File: config.mk
export PLATFORM = ihp-sg13g2
export DESIGN_NAME = instruction_queue
export DESIGN_NICKNAME = d
export VERILOG_FILES = /design/src/rtl/instruction_queue_pkg.sv /design/src/rtl/instruction_queue.sv
export SDC_FILE = /design/constraint.sdc
export NUM_CORES = 1
export LEC_CHECK = 0
export BUFFER_PORTS_ARGS = -buffer_cell sg13g2_buf_2
export CAP_MARGIN = 15
export CORE_ASPECT_RATIO = 2
export CORE_MARGIN = 30
export CORE_UTILIZATION = 45
export CTS_CLUSTER_DIAMETER = 50
export CTS_CLUSTER_SIZE = 6
export DETAILED_ROUTE_END_ITERATION = 10
export HOLD_SLACK_MARGIN = 0.06
export PLACE_DENSITY = 0.7
export SLEW_MARGIN = 20
export SYNTH_ARGS = -nofsm -noshare
export SYNTH_HDL_FRONTEND = slang
export SYNTH_SLANG_ARGS = --single-unit
File: constraint.sdc
create_clock -name clk12 -period 2.8 [get_ports clk12]
set_input_delay 0.28 -clock clk12 [delete_from_list [all_inputs] [get_ports clk12]]
set_output_delay 0.28 -clock clk12 [all_outputs]
set_load 0.03 [all_outputs]
File: src/rtl/instruction_queue_pkg.sv
// Shared widths and defaults for the UART-to-core instruction queue.
package instruction_queue_pkg;
   localparam int INSTR_W             = 32;
   localparam int DEFAULT_QUEUE_DEPTH = 4;
endpackage

File: src/rtl/instruction_queue.sv
// FIFO between the UART instruction receiver and the core injection port.
// Optional sticky drop flag enabled by INSTRUCTION_QUEUE_OVERFLOW_EN.
module instruction_queue
   import instruction_queue_pkg::*;
#(
   parameter int DEPTH = DEFAULT_QUEUE_DEPTH
) (
   input  logic                       clk12,
   input  logic                       rst,
   input  logic [INSTR_W-1:0]         instruction,
   input  logic                       instruction_rcv,
   output logic [INSTR_W-1:0]         instr_data,
   output logic                       instr_valid,
   input  logic                       instr_ready,
   output logic [$clog2(DEPTH):0]     count,
   output logic                       full,
   output logic                       overflow
);

   localparam int PTR_W = $clog2(DEPTH);
   localparam int CNT_W = PTR_W + 1;

   logic [INSTR_W-1:0] mem [DEPTH];
   logic [PTR_W-1:0]   wr_ptr;
   logic [PTR_W-1:0]   rd_ptr;
   logic               pop;
   logic               push_ok;

   assign instr_valid = (count != '0);
   assign full        = (count == CNT_W'(DEPTH));
   assign pop         = instr_valid & instr_ready;
   // A full queue still accepts when the head leaves in the same cycle.
   assign push_ok     = instruction_rcv & (~full | pop);
   assign instr_data  = mem[rd_ptr];

   always_ff @(posedge clk12 or posedge rst) begin
      if (rst) begin
         for (int i = 0; i < DEPTH; i++) begin
            mem[i] <= '0;
         end
      end else if (push_ok) begin
         mem[wr_ptr] <= instruction;
      end
   end

   always_ff @(posedge clk12 or posedge rst) begin
      if (rst) begin
         wr_ptr <= '0;
         rd_ptr <= '0;
         count  <= '0;
      end else begin
         if (push_ok) begin
            wr_ptr <= wr_ptr + PTR_W'(1);
         end
         if (pop) begin
            rd_ptr <= rd_ptr + PTR_W'(1);
         end
         case ({push_ok, pop})
            2'b10:   count <= count + CNT_W'(1);
            2'b01:   count <= count - CNT_W'(1);
            default: count <= count;
         endcase
      end
   end

`ifdef INSTRUCTION_QUEUE_OVERFLOW_EN
   always_ff @(posedge clk12 or posedge rst) begin
      if (rst) begin
         overflow <= 1'b0;
      end else if (instruction_rcv & ~push_ok) begin
         overflow <= 1'b1;
      end
   end
`else
   assign overflow = 1'b0;
`endif

endmodule

==> results.json, run 1 <==
{
  "clock_root_cell": "sg13g2_buf_8",
  "yosys.cell_count.top_type": "sg13g2_dfrbpq_1",
  "drive_gt1_share_pct": 25.2,
  "r2r-end": "mem[2]",
  "timing.critical_path.required_ns": 2.52,
  "dr_total_vias": 3507,
  "initialDrtViolationCount": 132,
  "tapCellCount": 0,
  "hold_viol_final": 0,
  "timing.max_slew.rel_slack_pct": 79.1,
  "end_kind": "output pin",
  "ctsHoldBuffers": 0,
  "worstPathArrival_ns": 1.58,
  "fanout_violations": 1,
  "yosys.area.top_type_share_pct": 58.0,
  "ys.warnings.count": 1,
  "setup_viol": 0,
  "timing.fmax_ghz": 0.536,
  "power_density_mw_per_mm2": 720,
  "final_period_minus_worst_setup_slack_ns": 1.86,
  "setup_tns_ns": 0,
  "cell_family_contributing_the_most_delay_on_the_critical_path": "buffers and inverters",
  "die_w_um": 173,
  "core_area_sq_mm": 0.0249,
  "cap_viol_max_count": 0,
  "antenna_violating_nets_post_route": 0,
  "grt_first_pass_wirelength_mm": 30.7,
  "worstMarginPinSlew_ns": 0.524,
  "clock_buffer_count_from_cts": 49,
  "detail_route.drc_violations": 0,
  "hold_path_sink": "count[0]",
  "firstDrtPassIters": 4,
  "grt_pass1_vias": 3982,
  "ys_ff_latch": 135,
  "timing.hold.worst.class": "in2reg",
  "synth.yosys.seq_area_share_pct": 58.0,
  "critical_path.startpoint_type": "flop",
  "area_growth_syn_to_layout_pct": 15.3,
  "syn_avg_cell_area_sq_um": 31.0,
  "ios": 74,
  "cts_tree": "done",
  "detail_route.wirelength_mm": 20.3,
  "dp_hpwl_mm": 15.1,
  "groute.usage.overall_pct": 5.74,
  "whs_path_depth": 3,
  "synth_top_cell_by_area": "sg13g2_dfrbpq_1",
  "floorplan.die_area_sq_mm": 0.0492,
  "h-tree-depth": 5,
  "post_cts.repair.setup_buffers": 0,
  "post_cts_resize_count": 0,
  "cp-startpoint": "rd_ptr[0]",
  "antenna_found_initial": 0,
  "setup_slack_ns": 0.936,
  "crit_fanout": 8,
  "result_of_the_run": "finished, violations left",
  "ir_drop_uv": 7390,
  "r2r_cell_count": 6,
  "timing.clock.skew_ns": 0.00397,
  "die_height_um": 285,
  "detail_route.wl_per_cell_um": 39.4,
  "place_congestion": 0.512,
  "antenna_cells_inserted": 0,
  "grt_max_degree": 17,
  "worst_skew_pair.late_latency_ns": 0.36,
  "violated_checks": "fanout limit",
  "cts_num_sinks": 135,
  "chain_of_cells_forming_the_critical_path": "buf_1 > mux4_1 > buf_2",
  "routed_via_density": 6.81,
  "regToRegStartpoint": "count[0]",
  "wl_metal3_mm": 8.34,
  "layout_worst_path_cycle_share_pct": 66.6,
  "timing_worst_setup_path_type": "reg2out",
  "synthDistinctLibCells": 32,
  "cp_slowest_cell": "sg13g2_buf_1",
  "synth_ff_type": "sg13g2_dfrbpq_1",
  "ys_top_cells_by_count": "sg13g2_dfrbpq_1 (135), sg13g2_mux2_1 (126), sg13g2_mux4_1 (32), sg13g2_buf_16 (12), sg13g2_buf_8 (7)",
  "max_stage_delay_ns": 0.42,
  "dr_wl_metal4_um": 185,
  "initial_utilization_pct": 45.7,
  "synth_area_sq_mm": 0.0114,
  "clock_path_buffers": 3,
  "final_max_slew_viol_count": 0,
  "startpoint_of_the_tightest_hold_check_path": "instruction_rcv",
  "layout.nets": 546,
  "synthesis.instances": 367,
  "worstPathBufferInverterCount": 2,
  "syn_nets": 403,
  "port_buffers": 72,
  "ys_top_cells_by_area": "sg13g2_dfrbpq_1 (58%), sg13g2_mux2_1 (20%), sg13g2_mux4_1 (11%)",
  "place_ws_ns": 1.02,
  "regToRegSetupSlack_ns": 1.26,
  "total_grt_overflow": 0,
  "clkTransAtPathRegs_ns": 0.03,
  "cell_rows": 59,
  "p_leak_nw": 851,
  "rsz0062_at_grt": "false",
  "routed_metal2_length_mm": 11.8
}
## cells in the final DEF (no fill, tap or decap), types with 3 or more instances in the layout
| master | instances |
|---|---|
| sg13g2_buf_1 | 50 |
| sg13g2_dfrbpq_1 | 135 |
| sg13g2_nand2_1 | 4 |
| sg13g2_xnor2_1 | 3 |
| sg13g2_inv_1 | 9 |
| sg13g2_mux4_1 | 32 |
| sg13g2_nand3_1 | 3 |
| sg13g2_buf_16 | 16 |
| sg13g2_buf_2 | 72 |
| sg13g2_mux2_1 | 126 |
| sg13g2_nor2_1 | 4 |
| sg13g2_buf_8 | 33 |
## state kept, by name, indices dropped and copies added, names as in the netlist
register / cells
count: 3
mem: 128
rd_ptr: 2
wr_ptr: 2
## worst max-delay path by stage
stage,depth (start not counted),end,slack [ns]
after detailed placement,8,mem[40],1.02
after global placement,8,mem[45],1.03
final,3,instr_data[2],0.94
after floorplan,1,count[0],0.006
after CTS,3,instr_data[2],0.90
after global routing,3,instr_data[2],0.82
## layer usage
metal   GRT usage [%]  part of all wire [%]  up-vias
Metal1              -                     -     1797
Metal2           15.1                    58     1678
Metal3           8.49                    41       32
Metal4              0                  0.91        0
Metal5              0                     0        -
## cell type report
| class | instances | area (sq um) |
|---|---|---|
| Multi-Input combinational cell | 199 | 3950 |
| Fill cell | 1284 | 11800 |
| Inverter | 2 | 10.9 |
| Timing Repair Buffer | 122 | 1020 |
| Tie cell | 1 | 7.26 |
| Clock buffer | 49 | 1500 |
| Sequential cell | 135 | 6610 |
| Clock inverter | 7 | 38.1 |
## stage by stage
stage          power [W]  cells  util (%)  area (sq um)  hold WS, ns
6_report         0.00946    515      52.7         13100        0.122
5_1_grt          0.00986    515      52.7         13100       0.0991
4_1_cts          0.00956    515      52.7         13100        0.103
3_5_place_dp     0.00713    459      46.5         11600        0.303
3_3_place_gp     0.00706    459      46.5         11600        0.294
2_1_floorplan    0.00653    367         -         11400        0.271
## worst reg2reg max path, delay by kind of cell (launching register included)
kind | cells | stage delay [ns]
buf+inv | 2 | 0.54
simple gates | 2 | 0.31
flops | 1 | 0.26
mux | 1 | 0.21
compound gates | 1 | 0.10
## logic make-up after synthesis
group | count (synthesis) | synth area share, %
simple gates | 28 | 2.39
flops | 135 | 58.0
other cells | 1 | 0.0637
buf+inv | 32 | 7.21
xor+xnor | 5 | 0.637
compound gates | 6 | 0.541
mux | 160 | 31.1
## power by group
part / internal, W / switching [W]
clock network: 0.00170 / 0.000702
logic: 0.00149 / 0.00124
registers: 0.00395 / 0.000378
total: 0.00714 / 0.00232
(Power assumes the default switching activity.)
==> run 2: changes to the inputs <==
PLACE_DENSITY = 0.68   (was 0.7)
clock period = 1.9 ns   (was 2.8 ns; I/O delays follow)
==> run 2 against run 1 <==
Compared with the run above:
- the flow still finishes with violations (fanout limit)
- combinational power rose by 50%
- first-iteration DRC count is 13% higher
- via count rose by 3.8%
- largest power group unchanged
==> results.json, run 2 (synthesis results as in run 1) <==
{
  "seqCellArea_sq_mm": 0.00661,
  "power_frac_clock_pct": 25.2,
  "max_stage_delay_ns": 0.33,
  "worst_skew_pair.late_latency_ns": 0.37,
  "dr_wl_metal4_um": 11,
  "fillCellCount": 1232,
  "largest_register_by_flop_count": "mem",
  "antenna_violating_nets_post_route": 0,
  "layout.nets": 586,
  "total_grt_overflow": 0,
  "chain_of_cells_forming_the_critical_path": "buf_1 > mux4_1 > buf_2",
  "setup_tns_ns": 0,
  "cell_family_contributing_the_most_delay_on_the_critical_path": "buffers and inverters",
  "p_switching_w": 0.00343,
  "layout.cells.most_common": "sg13g2_dfrbpq_1",
  "antenna_found_initial": 0,
  "place_congestion": 0.513,
  "post_cts_resize_count": 0,
  "violated_checks": "fanout limit",
  "detail_route.wl_per_cell_um": 36.9,
  "placed_cell_area_sq_mm": 0.0117,
  "multi_input_area_sq_mm": 0.00395,
  "power_density_mw_per_mm2": 1020,
  "top_regs": "mem x128, count x3",
  "routed_via_density": 6.56,
  "timing.clock.skew_ns": 0.00853,
  "tapCellCount": 0,
  "p_leak_nw": 827,
  "post-route-util_pct": 55.2,
  "critical_path.startpoint_type": "flop",
  "die_w_um": 173,
  "routed_metal2_length_mm": 11.9,
  "hold_viol_final": 0,
  "result_of_the_run": "finished, violations left",
  "ir_drop_uv": 7740,
  "clkTransAtPathRegs_ns": 0.02,
  "grt_first_pass_wirelength_mm": 31.2,
  "timing.critical_path.required_ns": 1.71,
  "final_cell_mix": "sg13g2_dfrbpq_1 (135), sg13g2_mux2_1 (126), sg13g2_buf_2 (82)",
  "comb_power_share_pct": 29.3,
  "wl_metal3_mm": 8.55,
  "timing.fmax_ghz": 0.621,
  "final_max_slew_viol_count": 0,
  "grt_max_degree": 17,
  "highest-signal-layer": "Metal4",
  "timing.max_slew.rel_slack_pct": 87.0,
  "area_growth_syn_to_layout_pct": 20.8,
  "groute.usage.overall_pct": 5.80,
  "layout_worst_path_cycle_share_pct": 84.8,
  "clock_root_cell": "sg13g2_buf_8",
  "end_kind": "output pin",
  "final_area_sq_mm": 0.0138,
  "cts_tree": "done",
  "cp_slowest_cell": "sg13g2_buf_1",
  "worstPathBufferInverterCount": 2,
  "worstPathArrival_ns": 1.42,
  "floorplan.die_area_sq_mm": 0.0492,
  "rsz0062_at_grt": "false",
  "dr_total_vias": 3639,
  "initial_utilization_pct": 45.7,
  "die_height_um": 285,
  "worstMarginPinSlew_ns": 0.326,
  "detail_route.drc_violations": 0,
  "report.power.total_w": 0.0140,
  "grt_pass1_vias": 4151,
  "core_area_sq_mm": 0.0249,
  "firstDrtPassIters": 4,
  "sequentialPowerShare_pct": 45.5,
  "place_ws_ns": 0.567,
  "timing_worst_setup_path_type": "reg2out",
  "ios": 74,
  "setup_slack_ns": 0.289,
  "cellInternalPower_w": 0.0106,
  "regToRegSetupSlack_ns": 0.58,
  "antenna_cells_inserted": 0,
  "largest_register_ffs": 128,
  "final_period_minus_worst_setup_slack_ns": 1.61,
  "crit_fanout": 6,
  "dp_hpwl_mm": 15.3,
  "clock_buffer_count_from_cts": 49,
  "port_buffers": 72,
  "clock_path_buffers": 3,
  "fanout_violations": 1,
  "post_cts.repair.setup_buffers": 0,
  "cts_num_sinks": 135,
  "netSwitchingFraction_pct": 24.5,
  "detail_route.wirelength_mm": 20.5,
  "cap_viol_max_count": 0,
  "cell_rows": 59,
  "h-tree-depth": 5,
  "initialDrtViolationCount": 149,
  "setup_viol": 0,
  "drive_gt1_share_pct": 25.6,
  "ctsHoldBuffers": 34,
  "timing.hold.worst.class": "in2async"
}
==> run 2: cell count changes in the layout (fill, tap and decap cells not counted) <==
cell and change:
sg13g2_buf_1 -5, sg13g2_buf_2 +10, sg13g2_buf_4 +1, sg13g2_dlygate4sd3_1 +34
sg13g2_inv_1 -1, sg13g2_inv_2 +1
==> run 2: layout make-up <==
class	count	area share, %
multi-input cells	199	28.7
flip-flops and latches	135	48.0
inverters	2	0.0923
repair buffers	162	11.9
tie cells	1	0.0527
clock inverters	7	0.277
clock buffers	49	10.9
==> run 2: path summary, 6_finish.rpt <==
kind | end | startpoint | cells after the start
worst max-delay path | instr_data[20] | rd_ptr[0] | 3
worst min-delay path | mem[72] | rst | 2
worst max register to register | mem[3] | count[0] | 5
worst min register to register | wr_ptr[0] | wr_ptr[0] | 1
max in group asynchronous | mem[98] | rst | 5
min in group clk12 | wr_ptr[0] | wr_ptr[0] | 1
==> run 2: through the flow <==
stage          instances  hold WS [ns]
2_1_floorplan        367         0.271
3_3_place_gp         465         0.292
3_5_place_dp         465         0.292
4_1_cts              555        0.0774
5_1_grt              555        0.0669
6_report             555        0.0860
==> run 2: power by group through the flow <==
| stage | Clock (W) | Sequential [W] | Combinational (W) |
|---|---|---|---|
| 2_1_floorplan | 0 | 0.00619 | 0.00341 |
| 3_3_place_gp | 0 | 0.00635 | 0.00409 |
| 3_5_place_dp | 0 | 0.00641 | 0.00412 |
| 4_1_cts | 0.00355 | 0.00639 | 0.00419 |
| 5_1_grt | 0.00369 | 0.00649 | 0.00440 |
| 6_report | 0.00353 | 0.00637 | 0.00410 |
==> run 2: metal layers <==
layer	vias up	track usage, %
Metal5	-	0
Metal4	0	0
Metal3	6	8.61
Metal2	1761	15.2
Metal1	1872	-
==> run 3: changes to the inputs <==
PLACE_DENSITY = 0.7   (was 0.68)
clock period = 1.3 ns   (was 1.9 ns; I/O delays follow)
==> run 3 against run 2 <==
Compared with the run above:
- the flow still finishes with violations (fanout limit)
- combinational power increased by 69%
- worst setup slack got worse by 0.26 ns
- via count increased by 0.36%
- largest cell class unchanged
- critical path depth increased by 1
- sequential share of layout area decreased by 2.1 points
==> results.json, run 3 (synthesis results as in run 1) <==
{
  "antenna_found_initial": 0,
  "timing.max_slew.rel_slack_pct": 89.5,
  "clock_buffer_count_from_cts": 49,
  "highest-signal-layer": "Metal4",
  "die_height_um": 285,
  "fanout_violations": 1,
  "final_period_minus_worst_setup_slack_ns": 1.27,
  "critical_path.startpoint_type": "flop",
  "power_density_mw_per_mm2": 1490,
  "drive_gt1_share_pct": 29.1,
  "firstDrtPassIters": 4,
  "groute.usage.overall_pct": 5.89,
  "placed_cell_area_sq_mm": 0.0119,
  "cell_rows": 59,
  "timing.hold.worst.class": "in2async",
  "antenna_cells_inserted": 0,
  "detail_route.wirelength_mm": 20.8,
  "detail_route.drc_violations": 0,
  "layout_worst_path_cycle_share_pct": 97.5,
  "antenna_violating_nets_post_route": 0,
  "final_area_sq_mm": 0.0144,
  "routed_via_density": 6.44,
  "total_grt_overflow": 0,
  "wl_metal3_mm": 8.60,
  "rsz0062_at_grt": "true",
  "timing.clock.skew_ns": 0.0159,
  "violated_checks": "fanout limit",
  "grt_first_pass_wirelength_mm": 31.4,
  "final_cell_mix": "sg13g2_dfrbpq_1 (133), sg13g2_mux2_1 (126), sg13g2_buf_2 (54)",
  "worst_skew_pair.late_latency_ns": 0.37,
  "cp-startpoint": "rd_ptr[0]",
  "cap_viol_max_count": 0,
  "initialDrtViolationCount": 152,
  "worstMarginPinSlew_ns": 0.263,
  "worstPathArrival_ns": 1.14,
  "p_leak_nw": 810,
  "timing_worst_setup_path_type": "reg2out",
  "end_kind": "output pin",
  "cp_slowest_cell": "sg13g2_mux4_1",
  "ios": 74,
  "result_of_the_run": "finished, violations left",
  "cts_num_sinks": 135,
  "dr_total_vias": 3652,
  "grt_max_degree": 17,
  "grt_pass1_vias": 4192,
  "top_regs": "mem x128, count x3",
  "core_area_sq_mm": 0.0249,
  "area_growth_syn_to_layout_pct": 26.3,
  "fin_worst_hold_slack_ns": 0.0993,
  "regToRegStartpoint": "count[2]",
  "layout.nets": 598,
  "max_stage_delay_ns": 0.25,
  "timing.fmax_ghz": 0.789,
  "crit_fanout": 8,
  "fillCellCount": 1169,
  "final_max_slew_viol_count": 0,
  "routed_metal2_length_mm": 12.2,
  "hold_viol_final": 0,
  "dp_hpwl_mm": 15.4,
  "timing.critical_path.required_ns": 1.17,
  "clkTransAtPathRegs_ns": 0.02,
  "ir_drop_uv": 14500,
  "initial_utilization_pct": 45.7,
  "place_congestion": 0.508,
  "detail_route.wl_per_cell_um": 36.8,
  "layout.cells.most_common": "sg13g2_dfrbpq_1",
  "clock_path_buffers": 3,
  "die_w_um": 173,
  "dr_wl_metal4_um": 70,
  "largest_register_ffs": 128,
  "floorplan.die_area_sq_mm": 0.0492,
  "largest_register_by_flop_count": "mem",
  "setup_tns_ns": 0,
  "chain_of_cells_forming_the_critical_path": "buf_8 > buf_16 > mux4_1 > buf_4",
  "port_buffers": 72,
  "tapCellCount": 0,
  "clock_root_cell": "sg13g2_buf_8",
  "setup_viol": 0,
  "cts_tree": "done",
  "h-tree-depth": 5
}
==> run 3: repair_timing <==
action / 4_1_cts / 5_1_grt
endpoints found under the hold margin: 133 / 0
resized for setup: 22 / 29
setup endpoints to repair: 31 / 29
gates cloned: 0 / 0
setup buffers: 3 / 0
hold buffers: 35 / 0
==> run 3: through the flow <==
| stage | setup WS (ns) | total power, W | instances | util, % |
|---|---|---|---|---|
| floorplan | 0.184 | 0.0140 | 367 | - |
| global placement | 0.146 | 0.0154 | 473 | 47.7 |
| detailed placement | 0.136 | 0.0156 | 473 | 47.7 |
| CTS | 0.00185 | 0.0212 | 567 | 57.0 |
| global route | -0.0480 | 0.0222 | 567 | 57.7 |
| finish | 0.0329 | 0.0214 | 567 | 57.7 |
==> run 3: layer usage <==
metal,vias to the layer above,track usage (%)
Metal1,1913,-
Metal2,1725,15.7
Metal3,14,8.57
Metal4,0,0
Metal5,-,0
==> run 3: critical path: cells and delay by family, from the launching register on <==
family	cells	cell delay (ns)
mux	1	0.25
buf+inv	3	0.29
flops	1	0.22
==> run 3: area by class of cell <==
class | count | area, sq um | area share, %
Clock buffer | 49 | 1500 | 10.5
Clock inverter | 7 | 38.1 | 0.265
Inverter | 2 | 16.3 | 0.113
Multi-Input combinational cell | 199 | 3950 | 27.5
Sequential cell | 135 | 6620 | 46.0
Tie cell | 1 | 7.26 | 0.0504
Timing Repair Buffer | 174 | 2260 | 15.7
==> run 3: report_power, final <==
part / switching [W] / internal (W)
Sequential: 0.000763 / 0.00851
Combinational: 0.00285 / 0.00408
Clock: 0.00151 / 0.00366
Total: 0.00513 / 0.0163
==> run 3: worst paths after layout <==
path	cells past startpoint	slack [ns]	end
worst max-delay path	4	0.03	instr_data[27]
worst min-delay path	3	0.1	mem[104]
worst max register to register	6	0.15	mem[104]
worst min register to register	1	0.31	mem[108]
max in group asynchronous	4	0.79	mem[80]
min in group clk12	1	0.31	mem[108]
